File: src/rtl/uart_ai_window_detector.sv
// Response queue: small valid/ready FIFO holding one response byte per entry.
// Latency: a pushed byte is visible at out_dat on the cycle after the push.
// Backpressure: in_rdy drops when full, unless a pop happens in the same cycle.
module resp_fifo #(
  parameter int WIDTH = 8,
  parameter int DEPTH = 4
) (
  input  logic             clk,
  input  logic             rst_n,
  input  logic             in_vld,
  input  logic [WIDTH-1:0] in_dat,
  output logic             in_rdy,
  output logic             out_vld,
  output logic [WIDTH-1:0] out_dat,
  input  logic             out_rdy
);
  localparam int AW = $clog2(DEPTH);

  logic [WIDTH-1:0] mem [DEPTH];
  logic [AW-1:0]    wr_ptr;
  logic [AW-1:0]    rd_ptr;
  logic [AW:0]      cnt;
  logic             push;
  logic             pop;

  assign out_vld = (cnt != '0);
  assign out_dat = mem[rd_ptr];
  assign pop     = out_vld && out_rdy;
  assign in_rdy  = (cnt != (AW+1)'(DEPTH)) || pop;
  assign push    = in_vld && in_rdy;

  // Storage array; contents are don't-care until written, so no reset.
  always_ff @(posedge clk) begin
    if (push) mem[wr_ptr] <= in_dat;
  end

  // Pointer and occupancy bookkeeping; push+pop together leaves occupancy unchanged.
  always_ff @(posedge clk or negedge rst_n) begin
    if (!rst_n) begin
      wr_ptr <= '0;
      rd_ptr <= '0;
      cnt    <= '0;
    end else begin
      if (push) wr_ptr <= wr_ptr + AW'(1);
      if (pop)  rd_ptr <= rd_ptr + AW'(1);
      case ({push, pop})
        2'b10:   cnt <= cnt + (AW+1)'(1);
        2'b01:   cnt <= cnt - (AW+1)'(1);
        default: cnt <= cnt;
      endcase
    end
  end
endmodule

// Classifies UART samples by absolute threshold and/or sliding-window deviation, queues replies to uart_tx.
// Latency: classification on the rx_valid edge; tx_start two cycles later when idle and tx_busy=0.
// Backpressure: none toward uart_rx; replies wait on tx_busy and are dropped (sticky overflow) when the queue is full.
module uart_ai_window_detector #(
  parameter int         DATA_W     = 8,
  parameter int         WIN_DEPTH  = 8,
  parameter int         THRESH     = 100,
  parameter int         DELTA      = 32,
  parameter logic [7:0] RESP_NORM  = 8'h01,
  parameter logic [7:0] RESP_ANOM  = 8'hFF,
  parameter int         FIFO_DEPTH = 4
) (
  input  logic              clk,
  input  logic              rst_n,
  input  logic [1:0]        mode,
  input  logic [DATA_W-1:0] rx_data,
  input  logic              rx_valid,
  input  logic              tx_busy,
  output logic [7:0]        tx_data,
  output logic              tx_start,
  output logic              anomaly_flag,
  output logic [15:0]       anomaly_count,
  output logic              warm,
  output logic              overflow
);
  localparam int WIN_AW = $clog2(WIN_DEPTH);
  localparam int SUM_W  = DATA_W + WIN_AW;
  localparam logic [DATA_W-1:0] THRESH_V = DATA_W'(THRESH);
  localparam logic [DATA_W-1:0] DELTA_V  = DATA_W'(DELTA);

  typedef enum logic [1:0] {IDLE, START, WAIT_HI, WAIT_LO} tx_state_t;

  logic [DATA_W-1:0] win_mem [WIN_DEPTH];
  logic [WIN_AW-1:0] win_ptr;
  logic [SUM_W-1:0]  win_sum;
  logic [DATA_W-1:0] mean;
  logic [DATA_W-1:0] evicted;
  logic [DATA_W-1:0] diff;
  logic              abs_hit;
  logic              dev_hit;
  logic              hit;

  tx_state_t         state_q;
  tx_state_t         state_d;
  logic              fifo_in_rdy;
  logic              fifo_out_vld;
  logic [7:0]        fifo_out_dat;
  logic              fifo_pop;

  // Classify the incoming sample against the window as it stood before this sample.
  always_comb begin
    mean    = DATA_W'(win_sum >> WIN_AW);
    evicted = warm ? win_mem[win_ptr] : '0;
    diff    = (rx_data >= mean) ? (rx_data - mean) : (mean - rx_data);
    abs_hit = rx_data > THRESH_V;
    dev_hit = warm && (diff > DELTA_V);
    case (mode)
      2'd1:    hit = dev_hit;
      2'd2:    hit = abs_hit || dev_hit;
      default: hit = abs_hit;
    endcase
  end

  // Circular sample buffer, running sum and warm flag; pointer wrap doubles as the fill count.
  always_ff @(posedge clk or negedge rst_n) begin
    if (!rst_n) begin
      for (int i = 0; i < WIN_DEPTH; i++) win_mem[i] <= '0;
      win_ptr <= '0;
      win_sum <= '0;
      warm    <= 1'b0;
    end else if (rx_valid) begin
      win_mem[win_ptr] <= rx_data;
      win_ptr          <= win_ptr + WIN_AW'(1);
      win_sum          <= win_sum + SUM_W'(rx_data) - SUM_W'(evicted);
      if (win_ptr == WIN_AW'(WIN_DEPTH - 1)) warm <= 1'b1;
    end
  end

  // Anomaly statistics and sticky drop indicator.
  always_ff @(posedge clk or negedge rst_n) begin
    if (!rst_n) begin
      anomaly_flag  <= 1'b0;
      anomaly_count <= '0;
      overflow      <= 1'b0;
    end else if (rx_valid) begin
      anomaly_flag <= hit;
      if (hit && (anomaly_count != 16'hFFFF)) anomaly_count <= anomaly_count + 16'd1;
      if (!fifo_in_rdy) overflow <= 1'b1;
    end
  end

  resp_fifo #(
    .WIDTH (8),
    .DEPTH (FIFO_DEPTH)
  ) u_resp_fifo (
    .clk     (clk),
    .rst_n   (rst_n),
    .in_vld  (rx_valid),
    .in_dat  (hit ? RESP_ANOM : RESP_NORM),
    .in_rdy  (fifo_in_rdy),
    .out_vld (fifo_out_vld),
    .out_dat (fifo_out_dat),
    .out_rdy (fifo_pop)
  );

  // TX state register.
  always_ff @(posedge clk or negedge rst_n) begin
    if (!rst_n) state_q <= IDLE;
    else        state_q <= state_d;
  end

  // TX next state and launch strobe; WAIT_HI absorbs a late busy so a byte is never relaunched.
  always_comb begin
    state_d  = state_q;
    tx_start = 1'b0;
    fifo_pop = 1'b0;
    case (state_q)
      IDLE:    if (fifo_out_vld && !tx_busy) state_d = START;
      START: begin
        tx_start = 1'b1;
        fifo_pop = 1'b1;
        state_d  = WAIT_HI;
      end
      WAIT_HI: if (tx_busy)  state_d = WAIT_LO;
      WAIT_LO: if (!tx_busy) state_d = IDLE;
      default: state_d = IDLE;
    endcase
  end

  // Latch the queue head when launching so tx_data is stable through START and holds afterwards.
  always_ff @(posedge clk or negedge rst_n) begin
    if (!rst_n)                               tx_data <= '0;
    else if (state_q == IDLE && state_d == START) tx_data <= fifo_out_dat;
  end
endmodule

File: config.mk
export PLATFORM = asap7
export DESIGN_NAME = uart_ai_window_detector
export DESIGN_NICKNAME = d
export VERILOG_FILES = /design/src/rtl/uart_ai_window_detector.sv
export SDC_FILE = /design/constraint.sdc
export NUM_CORES = 1
export LEC_CHECK = 0
export BUFFER_PORTS_ARGS = -buffer_cell BUFx4_ASAP7_75t_R
export CAP_MARGIN = 20
export CORE_MARGIN = 1.5
export CORE_UTILIZATION = 50
export CORNER = WC
export CTS_BUF_LIST = BUFx16f_ASAP7_75t_R
export DETAILED_ROUTE_END_ITERATION = 12
export PLACE_DENSITY = 0.8
export SYNTH_ARGS = -nofsm -noshare
export SYNTH_HDL_FRONTEND = slang
export SYNTH_SLANG_ARGS = --single-unit
File: constraint.sdc
# times in ps, capacitances in fF
create_clock -name clk -period 1170 [get_ports clk]
set_input_delay 58.5 -clock clk [delete_from_list [all_inputs] [get_ports clk]]
set_output_delay 58.5 -clock clk [all_outputs]
set_load 1 [all_outputs]
After elaboration in Yosys (flattened, before gate mapping)
Memory sizes are Yosys's and may differ from the RTL's. A register that Yosys moved wholly into a read port is not among the register bits.
Cells that the tools add are included.

cells by class
  add/subtract/negate cells = 10
  order comparisons = 5
  eq/ne operators = 11
  mux-type cells = 18
  bitwise logic cells = 2
  reduce and logical (&&, ||, !) cells = 17

operators by type and width
  kind                                                           number
  bitwise mux 64 bit                                             1
  two-way mux 8 bit                                              6
  binary-select mux 8 bit (select 3 bit)                         1
  demux 8 bit (select 3 bit)                                     1
  adder 16 x 1 -> 16 bit, second input constant                  1
  != test 16 bit, second input constant                          1
  subtractor 8 bit                                               2
  adder 11 x 8 -> 11 bit                                         1
  subtractor 11 x 8 -> 11 bit                                    1
  equality test 2 x 1 -> 1 bit, second input constant            4
  equality test 2 bit, second input constant                     4
  >= comparator 8 bit                                            1
  greater-than comparator 8 x 6 -> 1 bit, second input constant  1
  greater-than comparator 8 x 7 -> 1 bit, second input constant  1
  case mux 2 bit (4 select lines)                                1
  logical AND 1 bit                                              7
  adder 3 x 1 -> 3 bit, second input constant                    2
  two-way mux 2 bit                                              3
  case mux 3 bit (2 select lines)                                1
  AND reduction 2 bit                                            3
  adder 2 x 1 -> 2 bit, second input constant                    2
  >= comparator 4 bit, second input constant                     1
  < comparator 4 x 1 -> 1 bit, second input constant             1
  inverter 3 -> 4 bit                                            1
  other kinds (11)                                               15

word-level totals
  flip-flop bits (word level) = 106
  memory bits (writable) = 32
  input port bits = 14
  word-level logic and storage cells = 82
  memories kept = 1

memories
  name             depth  bits a word  read ports  clocked after Yosys merged registers in  write ports  line  source
  u_resp_fifo.mem  4      8            1           1                                        1            19    logic [WIDTH-1:0] mem [DEPTH];

Depth between registers and ports, before layout
Gate-level depths: netlist of the first run.

  word-level depth = 8
  mapped depth = 18

Modules after synthesis
From an unflattened synthesis of the first run, not the netlist that was laid out.

second synthesis, totals
  cells, all modules = 864
  area, all modules = 122.632 um^2

modules (own cells, without submodules)
  module                   times used  cells an instance  area each (um^2)  seq. area each (um^2)
  uart_ai_window_detector  1           662                94.741            40.562
  resp_fifo                1           202                27.892            11.985

Worst setup path before layout of the first run
Ideal clock, no wire load.

  kind = register -> register
  start = register win_ptr[1]
  end = register win_sum[8]
  library setup time = 34.2 ps
  arrival = 909.5 ps
  path slack = 226.3 ps
  stages on the path, launching flop included = 19
  buffers on the path = 2
  cell sequence = DFFASRHQNx1 -> BUFx2 -> INVx1 -> BUFx2 -> AO21x1 -> OA22x2 -> OA211x2 -> OR3x1 -> FAx1 -> INVx1 -> FAx1 -> MAJx2 -> OA221x2 -> OA22x2 -> MAJx2 -> MAJx2 -> XNOR2x2 -> AND2x2 -> XNOR2x2

between the ends
  word-level cells in the longest chain between the ends = 6

RTL lines
  item                                                  line  source
  start, declared                                       88    logic [WIN_AW-1:0] win_ptr;
  start signal, assigned                                127   win_ptr <= win_ptr + WIN_AW'(1);
  inverter 3 -> 4 bit (not written as such)             107   evicted = warm ? win_mem[win_ptr] : '0;
  binary-select mux 8 bit (select 3 bit)                107
  two-way mux 8 bit (not written as such) (2 in a row)  107
  two-way mux 8 bit                                     107
  subtractor 11 x 8 -> 11 bit                           128   win_sum <= win_sum + SUM_W'(rx_data) - SUM_W'(evicted);
  end signal, assigned                                  128
  end, declared                                         89    logic [SUM_W-1:0] win_sum;

Every way passes these cells. The select of a mux whose other input is x is not followed.
A chain may end at the register's enable or synchronous reset.

Worst setup path in the final report of the first run
Ends and elaborated chain as after synthesis.

==> results of run 1 <==
## cell families after synthesis
kind of cell	share of synthesized area [%]
XOR/XNOR	4.82
buffers and inverters	7.23
AND/OR/NAND/NOR	22.0
other	0.0387
adder cells (fa/ha/maj)	2.55
AO/OA/AOI/OAI	26.1
flip-flops	37.2
## cell usage in the layout (no fill, tap or decap), drive strengths merged, types with 2 or more instances in the layout
cell type / n
AO221: 6
AO21: 95
OR2: 14
XOR2: 11
OA31: 6
AO22: 3
DFFASRHQN: 108
AND3: 26
NOR2: 68
AND2: 30
TIEHI: 108
NAND2: 43
OR4: 29
OAI21: 17
OA22: 18
AO31: 2
AOI21: 15
AND4: 16
OR5: 3
OA211: 25
NOR3: 4
XNOR2: 23
AOI221: 4
OA21: 49
OA221: 4
OR3: 40
OAI22: 5
FA: 9
INV: 65
BUF: 56
AO211: 5
CKINVDC: 3
MAJ: 8
DFFHQN: 4
## through the flow
step / utilization (%) / instance area, um2 / setup WS (ps) / instances / power [mW]
2_1_floorplan: - / 118 / 226 / 934 / 0.594
3_3_place_gp: 53.9 / 120 / 196 / 1018 / 0.626
3_5_place_dp: 53.9 / 120 / 180 / 1018 / 0.633
4_1_cts: 55.8 / 124 / 176 / 1034 / 0.715
5_1_grt: 55.8 / 124 / 146 / 1034 / 0.741
6_report: 55.8 / 124 / 174 / 1034 / 0.715
## power breakdown
part	total (mW)	internal [mW]	switching (mW)
clock	0.0823	0.0449	0.0373
sequential	0.190	0.147	0.0429
combinational	0.443	0.244	0.198
## worst reg2reg max path, delay by kind of cell, from the launching register on
kind / cells / stage delay, ps
buffers and inverters: 1 / 94
XOR/XNOR: 2 / 84
flip-flops: 1 / 85
adder cells (fa/ha/maj): 4 / 308
AO/OA/AOI/OAI: 4 / 213
AND/OR/NAND/NOR: 3 / 180
## cell type report
class                      instances  area [um2]  area share (%)
clock buffer                       9        2.89            2.32
sequential                       112        42.1            33.8
tie                              108        4.72            3.80
timing repair buffer              47        4.69            3.77
tap                              110        3.21            2.58
clock inverter                     7        1.37            1.10
inverter                          61        2.67            2.14
multi-input combinational        580        62.8            50.5
## routing by layer
metal	vias up	global-route usage (%)	routed length, um
M7	-	0	0
M3	458	16.6	1130
M4	38	1.44	177
M5	0	1.52	37
M2	4453	19.6	830
M1	2937	-	-
M6	0	0	0
## sequential cells by signal, summed over array words and instances, names as in the netlist
| name | flops |
|---|---|
| u_resp_fifo.wr_ptr | 2 |
| u_resp_fifo.rd_ptr | 2 |
| u_resp_fifo.cnt | 3 |
| u_resp_fifo.mem | 4 |
| overflow | 1 |
| win_ptr | 3 |
| anomaly_flag | 1 |
| win_mem | 64 |
| win_sum | 11 |
| anomaly_count | 16 |
| tx_data | 2 |
| warm | 1 |
| state_q | 2 |
## final timing paths
check	startpoint	endpoint
min in group clk	tx_busy	state_q[0]
max reg2reg	win_ptr[1]	win_sum[8]
min reg2reg	tx_data[0]	tx_data[0]
min	rst_n	anomaly_count[7]
max	win_ptr[1]	win_sum[8]
max in group asynchronous	rst_n	win_mem[16]
==> PnR_summary.wiki, run 1 <==
{| class="wikitable"
! Metric !! Value
|-
| Result of the run || finished, final reports clean
|-
| TritonCTS clock tree || done
|-
| Remaining antenna violation count || 0
|-
| Average via count per standard cell || 7.63
|-
| Synthesis-stage register bit count || around 110
|-
| Setup violations, final || 0
|-
| Starting Density || between 50 and 60%
|-
| Hold WC Path Type || in -> async
|-
| Number of H-tree levels || 3
|-
| Number of max-cap violations || 0
|-
| Peak clock frequency supported by timing || 1000 MHz
|-
| Setup crit end kind || register
|-
| Post-cts hold buffer count || 0
|-
| Cell with the most instances after synthesis || DFFASRHQNx1_ASAP7_75t_R
|-
| Layout overhead on the synthesized area || 10.0%
|-
| DRT Wirelength || 2170 um
|-
| Total clock sinks || 112
|-
| Endpoints failing hold || 0
|-
| Setup slack of the most critical reg-to-reg path || 174 ps
|-
| Average wire length per cell after detail routing || 2.10 um
|-
| Vias post-DR || about 7.9k
|-
| Cells after Synth || 827
|-
| Dominant delay contributor by cell family on the critical path || adder cells
|-
| Avg Inst Size Synth || 0.137 um2
|-
| Delay of the slowest cell on the worst path || 133 ps
|-
| Final Skew || approximately 6.6 ps
|-
| Total negative setup slack || 0 ps
|-
| Number of rows in the core area || 55
|-
| Top post-synthesis cells by count || 108 x DFFASRHQNx1_ASAP7_75t_R, 95 x AO21x1_ASAP7_75t_R, 68 x BUFx2_ASAP7_75t_R, 68 x NOR2x1_ASAP7_75t_R, 61 x INVx1_ASAP7_75t_R
|-
| Largest net degree at the start of global routing || 79
|-
| PostCTS Resize Cnt || 0
|-
| Filler instances || 1068
|-
| Req. time, crit path || 1206 ps
|-
| LEAKAGE || approximately 1100 nW
|-
| Type of the worst setup path || reg -> reg
|-
| Die area || 325 um2
|-
| Warning count from the yosys run || 1
|-
| Worst path cell trace || BUFx2 -> NAND2x1 -> OA22x2 -> OA211x2 -> OR3x1 -> FAx1 -> MAJx2 -> OA221x2 -> OA22x2 -> MAJx2 -> MAJx2 -> XNOR2x2 -> AND2x2 -> XNOR2x2
|-
| Share of final-layout standard cells stronger than drive strength 1 || 27.9%
|-
| Proportion of synthesized flip-flops having asynchronous set or reset || 96.4%
|-
| Number of ports placed on the die boundary || 42
|-
| Portion of the clock cycle consumed by the worst path in the final layout || a little under nine tenths
|-
| Number of buffers added for setup after CTS || 0
|-
| Largest cells by area after synthesis || DFFASRHQNx1_ASAP7_75t_R 36%, AO21x1_ASAP7_75t_R 7.3%, NOR2x1_ASAP7_75t_R 5.3%
|-
| Sequential-to-total area share from yosys stat || 37.2%
|-
| Number of nets at the end of the flow || 942
|-
| Number of max-slew violations in the final report || 0
|-
| Cell with the most instances on the worst path || MAJx2_ASAP7_75t_R
|-
| Pwr Density || approximately 5700 nW/um2
|-
| CP startpoint kind || register
|-
| Worst path buffer plus inverter count || 1
|-
| Global-route total usage across every layer || under 10%
|-
| Worst slew margin relative to its limit || between 15 and 20%
|-
| Post-detailed-route DRC marker count || 0
|-
| Arrival time at the worst endpoint || slightly above 1000 ps
|-
| Number of inserted diodes || 0
|-
| Final GP Congestion || 0.572
|-
| Clk slew on worst S/H paths || 21 ps
|-
| Leftover overflow at the end of global routing || 0
|-
| Cts bufs inserted || 9
|-
| Cell depth of the worst flop-to-flop path || 14
|-
| Peak supply drop || 2150 uV
|-
| Cell type of the slowest stage on the worst timing path || FAx1_ASAP7_75t_R
|-
| CTS root buf || BUFx16f_ASAP7_75t_R
|-
| Starting DRT DRC Count || 180
|-
| CTS Buffer Depth || 2
|-
| Measured slew at the worst slew-check pin || approximately 270 ps
|-
| Detailed Routing Iterations Pass 1 || 4
|-
| Depth of the critical timing path with buffers and inverters included || 14
|-
| Number of global-route vias before repair || 7010
|-
| Post-synthesis cell type with the largest combined area || DFFASRHQNx1_ASAP7_75t_R
|-
| Clock latency on the worst-skew pair || 69 ps
|-
| Post-layout minimum cycle time || about 1000 ps
|-
| Y dimension of the die || 18.0 um
|-
| Half-perimeter wire length of the detailed placement result || 1520 um
|-
| Fraction of synthesized cell area taken by the top area cell type || 36.2%
|-
| Count of cell types in the netlist || 37
|-
| Worst-path maximum fanout || 27
|-
| Wire length of the first global-routing pass || approximately 3500 um
|-
| Most common flop cell mapped by yosys || DFFASRHQNx1_ASAP7_75t_R
|-
| Hold_ws || 10.8 ps
|-
| Setup repair after global routing missed its margin || false
|-
| Total core area || 223 um2
|-
| Summed instance area of the synthesized netlist || between 100 and 150 um2
|-
| X dimension of the die || 18.0 um
|-
| Count of port buffers added during placement || 41
|}
(Power assumes the default switching activity.)
==> run 2, diff against run 1 <==
--- a/config.mk
+++ b/config.mk
@@ -15,4 +15,6 @@
 export PLACE_DENSITY = 0.8
 export SYNTH_ARGS = -nofsm -noshare
 export SYNTH_HDL_FRONTEND = slang
+export SYNTH_HIERARCHICAL = 1
+export SYNTH_MINIMUM_KEEP_SIZE = 0
 export SYNTH_SLANG_ARGS = --single-unit
==> run 2 against run 1 <==
  * Combinational power up 5.0%
  * Sequential power up 39%
  * Worst hold slack better by 1.3 ps
  * Largest cell class unchanged
  * Sequential share of layout area up 3.9 points
  * Die area up 7.0%
==> PnR_summary.wiki, run 2 <==
{| class="wikitable"
! Metric !! Value
|-
| Result of the run || finished, final reports clean
|-
| Setup WS pre-CTS || 105 ps (-75.0 ps)
|-
| Die area || 348 um2 (+7.0%)
|-
| Final Instance Count excl. Fillers || 1114 (+7.7%)
|-
| Count of cell types in the netlist || 48 (+30%)
|-
| Worst slew margin relative to its limit || 14.0% (-3.1 points)
|-
| X dimension of the die || 18.7 um (+3.4%)
|-
| Arrival time at the worst endpoint || 1131 ps (+99 ps)
|-
| Fraction of synthesized cell area taken by the top area cell type || 35.2% (-0.95 points)
|-
| M3 WL || 1120 um (-0.62%)
|-
| CP startpoint kind || register
|-
| Top reg by flops || win_mem
|-
| Final core utilization || 58.0% (+2.2 points)
|-
| Worst path cell trace || OR2x2 -> OA22x2 -> OA211x2 -> OR3x1 -> INVx1 -> FAx1 -> FAx1 -> INVx1 -> FAx1 -> MAJx2 -> MAJx2 -> MAJx2 -> MAJx2 -> MAJx2 -> OR3x1 -> INVx1 -> OA21x2 -> XNOR2x2
|-
| Total placed instance area || 131 um2 (+8.7%)
|-
| Number of instances in the placed design || 1081 (+6.2%)
|-
| Cell with the most instances after synthesis || DFFASRHQNx1_ASAP7_75t_R
|-
| Number of inserted diodes || 0 (unchanged)
|-
| Detailed Routing Iterations Pass 1 || 4 (unchanged)
|-
| Cells after Synth || 864 (+4.5%)
|-
| Cell type of the slowest stage on the worst timing path || DFFASRHQNx1_ASAP7_75t_R
|-
| Total clock sinks || 146 (+30%)
|-
| Simple-Gate Fraction of Synth Area || 20.1% (-2.0 points)
|-
| Hold_ws || 12.2 ps (+1.34 ps)
|-
| Peak clock frequency supported by timing || 923 MHz (-8.1%)
|-
| Y dimension of the die || 18.7 um (+3.4%)
|-
| Global-route total usage across every layer || 7.84% (-0.20 points)
|-
| Setup crit end kind || register
|-
| Clock latency on the worst-skew pair || 87 ps (+17 ps)
|-
| Summed instance area of the synthesized netlist || 123 um2 (+8.4%)
|-
| Average via count per standard cell || 7.21 (-5.4%)
|-
| CTS root buf || BUFx16f_ASAP7_75t_R
|-
| Leftover overflow at the end of global routing || 0 (unchanged)
|-
| Flip-flop count of the largest register after layout || 64 (unchanged)
|-
| Registers with the most flip-flops || win_mem: 64 flops, u_resp_fifo/mem: 32 flops, anomaly_count: 16 flops
|-
| Hold WC Path Type || in -> async
|-
| Proportion of synthesized flip-flops having asynchronous set or reset || 78.1% (-18 points)
|-
| Critical register-to-register path endpoint || win_sum[9]
|-
| Number of nets at the end of the flow || 1010 (+7.2%)
|-
| M4 WL post-DR || 214 um (+21%)
|-
| Final setup margin || 86.5 ps (-87.6 ps)
|-
| Worst path buffer plus inverter count || 3 (+2)
|-
| XOR/XNOR Fraction of Synth Area || 5.94% (+1.1 points)
|-
| Setup violations, final || 0 (unchanged)
|-
| Setup slack of the most critical reg-to-reg path || 86 ps (-88 ps)
|-
| Overall power consumption || 0.888 mW (+24%)
|-
| Post-route design area || 139 um2 (+12%)
|-
| Most common flop cell mapped by yosys || DFFASRHQNx1_ASAP7_75t_R
|-
| Delay of the slowest cell on the worst path || 160 ps (+26 ps)
|-
| Post-detailed-route DRC marker count || 0 (unchanged)
|-
| Wire length the detailed router placed on M2 || 854 um (+2.9%)
|-
| Dominant delay contributor by cell family on the critical path || adder cells
|-
| TritonCTS clock tree || done
|-
| DRT Wirelength || 2220 um (+2.3%)
|-
| Cell with the most instances on the worst path || MAJx2_ASAP7_75t_R
|-
| Starting Density || 51.1% (+0.31 points)
|-
| CTS Buffer Depth || 2 (unchanged)
|-
| Number of max-slew violations in the final report || 0 (unchanged)
|-
| Warning count from the yosys run || 33 (+32)
|-
| Post-synthesis cell type with the largest combined area || DFFASRHQNx1_ASAP7_75t_R
|-
| Number of H-tree levels || 4 (+1)
|-
| Launching point of the worst reg2reg path || win_ptr[1]
|-
| Measured slew at the worst slew-check pin || 275 ps (+9.89 ps)
|-
| Area of combinational cells with multiple inputs || 61.4 um2 (-2.2%)
|-
| Endpoints failing hold || 0 (unchanged)
|-
| Synthesized-area fraction occupied by adder cells || 3.10% (+0.55 points)
|-
| Clk slew on worst S/H paths || 18 ps (-2 ps)
|-
| Number of global-route vias before repair || 7224 (+3.1%)
|-
| Top post-synthesis cells by count || 114 x DFFASRHQNx1_ASAP7_75t_R, 93 x AO21x1_ASAP7_75t_R, 78 x NOR2x1_ASAP7_75t_R
|-
| Sequential cell area || 52.5 um2 (+25%)
|-
| Largest cells by area after synthesis || DFFASRHQNx1_ASAP7_75t_R 35%, DFFHQNx1_ASAP7_75t_R 7.6%, AO21x1_ASAP7_75t_R 6.6%
|-
| Cell depth of the worst flop-to-flop path || 18 (+4)
|-
| Synthesized-area fraction occupied by ao, oa, aoi and oai cells || 21.0% (-5.1 points)
|-
| Top library cells by usage in the layout, fill and taps aside || 118 x TIEHIx1_ASAP7_75t_R, 114 x DFFASRHQNx1_ASAP7_75t_R, 93 x AO21x1_ASAP7_75t_R
|-
| Most common cell after layout, fill and taps aside || TIEHIx1_ASAP7_75t_R
|-
| Number of ports placed on the die boundary || 42 (unchanged)
|-
| Post-layout minimum cycle time || 1084 ps (+87.6 ps)
|-
| Sequential-to-total area share from yosys stat || 42.8% (+5.6 points)
|-
| Final GP Congestion || 0.595 (+4.1%)
|-
| Starting DRT DRC Count || 241 (+34%)
|-
| Remaining antenna violation count || 0 (unchanged)
|-
| Setup repair after global routing missed its margin || false
|-
| Largest net degree at the start of global routing || 78 (-1.3%)
|-
| Combinational family with the most area after synthesis || compound AO/OA/AOI/OAI gates
|-
| Final Skew || 10.9 ps (+4.30 ps)
|-
| Half-perimeter wire length of the detailed placement result || 1540 um (+1.1%)
|-
| Wire length of the first global-routing pass || 3610 um (+3.4%)
|-
| Filler instances || 1143 (+7.0%)
|-
| LEAKAGE || 1330 nW (+17%)
|-
| Share of final-layout standard cells stronger than drive strength 1 || 30.9% (+3.0 points)
|-
| Type of the worst setup path || reg -> reg
|-
| Portion of the clock cycle consumed by the worst path in the final layout || 92.6% (+7.5 points)
|-
| Avg Inst Size Synth || 0.142 um2 (+3.8%)
|-
| Req. time, crit path || 1217 ps (+11 ps)
|-
| Count of port buffers added during placement || 41 (unchanged)
|-
| Depth of the critical timing path with buffers and inverters included || 18 (+4)
|-
| Pwr Density || 6380 nW/um2 (+11%)
|-
| Number of rows in the core area || 57 (+3.6%)
|-
| Cts bufs inserted || 17 (+8)
|-
| Total core area || 240 um2 (+7.7%)
|-
| Total negative setup slack || 0 ps (unchanged)
|-
| Layout overhead on the synthesized area || 13.6%
|-
| Vias post-DR || 8037 (+1.9%)
|-
| Average wire length per cell after detail routing || 2.00 um (-5.0%)
|-
| Synthesis-stage register bit count || 146 (+30%)
|-
| Number of max-cap violations || 0 (unchanged)
|-
| Worst-path maximum fanout || 19 (-30%)
|-
| Number of buffers added for setup after CTS || 0 (unchanged)
|-
| Peak supply drop || 2810 uV (+31%)
|}
[run 2: changes by cell type in the layout (fill, tap and decap cells not counted), sizes merged, moves of 15 or more]
cell	previous run	this run
NAND2	43	64
OR3	40	20
BUF	56	71
DFFHQN	4	32
OR4	29	10
INV	65	84
[run 2: area by class of cell]
cell class                      instances  share of cell area [%]
Clock buffer                           21                    4.84
Clock inverter                         11                    1.32
Inverter                               76                    2.42
Multi-Input combinational cell        578                    44.1
Sequential cell                       146                    37.7
Tap cell                              114                    2.39
Tie cell                              118                    3.70
Timing Repair Buffer                   50                    3.52
[run 2: power breakdown]
part / internal, mW / switching, mW
Combinational: 0.271 / 0.193
Clock: 0.101 / 0.0581
Sequential: 0.207 / 0.0564
Total: 0.579 / 0.308
[run 2: repair_timing]
action                     in CTS  in global routing
hold buffers                    1                  0
setup endpoints to repair       0                  0
hold endpoints to repair       37                  0
resized for setup               0                  0
[run 2: routing by layer]
metal	part of all wire, %	track usage (%)
M7	0	0
M6	0	0
M5	1.5	1.71
M4	9.6	1.81
M3	50	15.7
M2	38	19.1
[run 2: cell families (layout without fill, tap and decap cells)]
kind of cell | count (synthesis) | after routing
simple gates | 268 | 268
compound gates | 241 | 241
flops | 146 | 146
buf+inv | 138 | 158
xor+xnor | 45 | 45
fa+ha+maj | 24 | 24
other cells | 2 | 118
[run 2: worst max-delay path by stage]
stage	startpoint	end	slack [ps]
after floorplan	win_ptr[1]	win_sum[9]	166
after detailed placement	win_ptr[1]	win_sum[9]	105
after global placement	win_ptr[1]	win_sum[9]	119
after CTS	win_ptr[1]	win_sum[9]	93
final	win_ptr[1]	win_sum[9]	86
after global routing	win_ptr[1]	win_sum[9]	52
[run 2: worst reg2reg max path, stage by stage, from the launching register on]
cell                     delay [ps]
DFFASRHQNx1_ASAP7_75t_R         160
OR2x2_ASAP7_75t_R               102
OA22x2_ASAP7_75t_R               57
OA211x2_ASAP7_75t_R              53
OR3x1_ASAP7_75t_R                47
INVx1_ASAP7_75t_R                21
FAx1_ASAP7_75t_R                 93
FAx1_ASAP7_75t_R                 64
INVx1_ASAP7_75t_R                35
FAx1_ASAP7_75t_R                 45
MAJx2_ASAP7_75t_R                57
MAJx2_ASAP7_75t_R                48
MAJx2_ASAP7_75t_R                46
MAJx2_ASAP7_75t_R                48
MAJx2_ASAP7_75t_R                46
OR3x1_ASAP7_75t_R                46
INVx1_ASAP7_75t_R                15
OA21x2_ASAP7_75t_R               31
XNOR2x2_ASAP7_75t_R              33
==> run 3, diff against run 2 <==
==> constraint.sdc (replaced) <==
# times in ps, capacitances in fF
create_clock -name clk -period 1170 [get_ports clk]
set_input_delay 175.5 -clock clk [delete_from_list [all_inputs] [get_ports clk]]
set_output_delay 175.5 -clock clk [all_outputs]
set_load 1 [all_outputs]
==> run 3 against run 2 <==
  * Flip-flop and latch count did not move
  * Register-to-register slack better by 2 ps
  * Largest power group unchanged
  * Maximum frequency rose by 0.17%
==> PnR_summary.wiki, run 3 (synthesis results as in run 2) <==
{| class="wikitable"
! Metric !! Value
|-
| Number of H-tree levels || 4 (unchanged)
|-
| Flip-flop count of the largest register after layout || 64 (unchanged)
|-
| Number of inserted diodes || 0 (unchanged)
|-
| Worst-path maximum fanout || 19 (unchanged)
|-
| Count of port buffers added during placement || 41 (unchanged)
|-
| Most common cell after layout, fill and taps aside || TIEHIx1_ASAP7_75t_R
|-
| Result of the run || finished, final reports clean
|-
| Measured slew at the worst slew-check pin || 276 ps (+1.11 ps)
|-
| Number of ports placed on the die boundary || 42 (unchanged)
|-
| Largest net degree at the start of global routing || 78 (unchanged)
|-
| Setup repair after global routing missed its margin || false
|-
| Y dimension of the die || 18.7 um (unchanged)
|-
| Registers with the most flip-flops || win_mem: 64 flops, u_resp_fifo/mem: 32 flops, anomaly_count: 16 flops
|-
| CTS root buf || BUFx16f_ASAP7_75t_R
|-
| Vias post-DR || 8027 (-0.12%)
|-
| Total core area || 240 um2 (unchanged)
|-
| Cts bufs inserted || 17 (unchanged)
|-
| LEAKAGE || 1330 nW (about the same)
|-
| Total negative setup slack || 0 ps (unchanged)
|-
| Wire length of the first global-routing pass || 3610 um (about the same)
|-
| Final GP Congestion || 0.595 (unchanged)
|-
| Total clock sinks || 146 (unchanged)
|-
| Starting Density || 51.1% (unchanged)
|-
| Endpoints failing hold || 0 (unchanged)
|-
| CTS Buffer Depth || 2 (unchanged)
|-
| Die area || 348 um2 (unchanged)
|-
| Starting DRT DRC Count || 237 (-1.7%)
|-
| Post-detailed-route DRC marker count || 0 (unchanged)
|-
| Clock latency on the worst-skew pair || 85 ps (about the same)
|-
| Final core utilization || 58.0% (about the same)
|-
| X dimension of the die || 18.7 um (unchanged)
|-
| Layout overhead on the synthesized area || 13.5% (about the same)
|-
| Overall power consumption || 0.888 mW (about the same)
|-
| Wire length the detailed router placed on M2 || 859 um (+0.59%)
|-
| Req. time, crit path || 1218 ps (about the same)
|-
| Peak supply drop || 2810 uV (about the same)
|-
| Hold WC Path Type || reg -> reg
|-
| Pwr Density || 6380 nW/um2 (about the same)
|-
| Number of buffers added for setup after CTS || 0 (unchanged)
|-
| DRT Wirelength || 2220 um (-0.27%)
|-
| Clk slew on worst S/H paths || 18 ps (about the same)
|-
| Portion of the clock cycle consumed by the worst path in the final layout || 92.4% (-0.16 points)
|-
| GR Layer Usage M2 || 19.1% (about the same)
|-
| Number of max-cap violations || 0 (unchanged)
|-
| Peak clock frequency supported by timing || 925 MHz (+0.17%)
|-
| Number of nets at the end of the flow || 1009 (-0.099%)
|-
| PostCTS Resize Cnt || 0 (unchanged)
|-
| GR Util M4 || 1.82% (+0.011 points)
|-
| Final Instance Count excl. Fillers || 1113 (-0.090%)
|-
| Final Skew || 9.53 ps (-1.38 ps)
|-
| M3 WL || 1110 um (-0.89%)
|-
| Number of rows in the core area || 57 (unchanged)
|-
| Area of combinational cells with multiple inputs || 61.4 um2 (unchanged)
|-
| Top library cells by usage in the layout, fill and taps aside || 118 x TIEHIx1_ASAP7_75t_R, 114 x DFFASRHQNx1_ASAP7_75t_R, 93 x AO21x1_ASAP7_75t_R
|-
| Leftover overflow at the end of global routing || 0 (unchanged)
|-
| Worst slew margin relative to its limit || 13.7% (-0.35 points)
|-
| GR M3 Demand/Resource || 15.7% (about the same)
|-
| Share of final-layout standard cells stronger than drive strength 1 || 30.8% (-0.069 points)
|-
| Arrival time at the worst endpoint || 1129 ps (-2 ps)
|-
| Half-perimeter wire length of the detailed placement result || 1540 um (unchanged)
|-
| Global-route total usage across every layer || 7.84% (about the same)
|-
| Post-layout minimum cycle time || 1082 ps (-1.88 ps)
|-
| Number of max-slew violations in the final report || 0 (unchanged)
|-
| M4 WL post-DR || 210 um (-1.9%)
|-
| Remaining antenna violation count || 0 (unchanged)
|-
| Top reg by flops || win_mem
|-
| Filler instances || 1142 (-0.087%)
|-
| TritonCTS clock tree || done
|-
| Sequential cell area || 52.5 um2 (unchanged)
|-
| Setup violations, final || 0 (unchanged)
|-
| Busiest metal layer after global routing || M2
|-
| Type of the worst setup path || reg -> reg
|-
| Detailed Routing Iterations Pass 1 || 4 (unchanged)
|-
| Number of instances in the placed design || 1081 (unchanged)
|-
| Number of global-route vias before repair || 7214 (-0.14%)
|-
| Post-cts hold buffer count || 0 (-1)
|-
| Average via count per standard cell || 7.21 (about the same)
|-
| CP startpoint kind || register
|-
| Average wire length per cell after detail routing || 1.99 um (-0.18%)
|-
| Setup crit end kind || register
|}
-- run 3: power breakdown --
part	leakage, nW	internal (mW)	switching (mW)
sequential	388	0.207	0.0565
clock	170	0.101	0.0581
combinational	769	0.271	0.193
total	1330	0.579	0.308
-- run 3: path summary, 6_finish.rpt --
kind / from / slack [ps] / to / cells past startpoint
worst max-delay path: win_ptr[1] / 88 / win_sum[9] / 18
worst min-delay path: overflow / 85 / overflow / 1
worst max register to register: win_ptr[1] / 88 / win_sum[9] / 18
worst min register to register: overflow / 85 / overflow / 1
max in group asynchronous: rst_n / 866 / tx_data[7] / 2
min in group asynchronous: rst_n / 107 / win_mem[15] / 1
-- run 3: layout make-up --
| type | count | share of cell area [%] |
|---|---|---|
| multi-input cells | 578 | 44.1 |
| tie cells | 118 | 3.71 |
| repair buffers | 49 | 3.47 |
| well taps | 114 | 2.39 |
| clock inverters | 11 | 1.32 |
| flip-flops and latches | 146 | 37.7 |
| inverters | 76 | 2.42 |
| clock buffers | 21 | 4.84 |
-- run 3: routing by layer --
layer  vias up  share of wire, %
M5           0               1.6
M1        2994                 -
M3         465                50
M4          42               9.5
M2        4526                39
M6           0                 0
M7           -                 0
-- run 3: through the flow --
stage               hold WS, ps  area, um2  setup WS, ps
finish                     84.9        139          88.4
CTS                        86.0        139          93.0
global placement           85.7        131           119
global route               89.9        139          51.9
detailed placement         86.2        131           105
floorplan                  78.1        128           166
-- run 3: critical path, stage by stage, from the launching register on --
cell and delay [ps]:
DFFASRHQNx1_ASAP7_75t_R 159, OR2x2_ASAP7_75t_R 101, OA22x2_ASAP7_75t_R 56, OA211x2_ASAP7_75t_R 53, OR3x1_ASAP7_75t_R 47, INVx1_ASAP7_75t_R 21, FAx1_ASAP7_75t_R 93, FAx1_ASAP7_75t_R 64
INVx1_ASAP7_75t_R 35, FAx1_ASAP7_75t_R 45, MAJx2_ASAP7_75t_R 56, MAJx2_ASAP7_75t_R 48, MAJx2_ASAP7_75t_R 46, MAJx2_ASAP7_75t_R 48, MAJx2_ASAP7_75t_R 46, OR3x1_ASAP7_75t_R 46
INVx1_ASAP7_75t_R 15, OA21x2_ASAP7_75t_R 31, XNOR2x2_ASAP7_75t_R 33
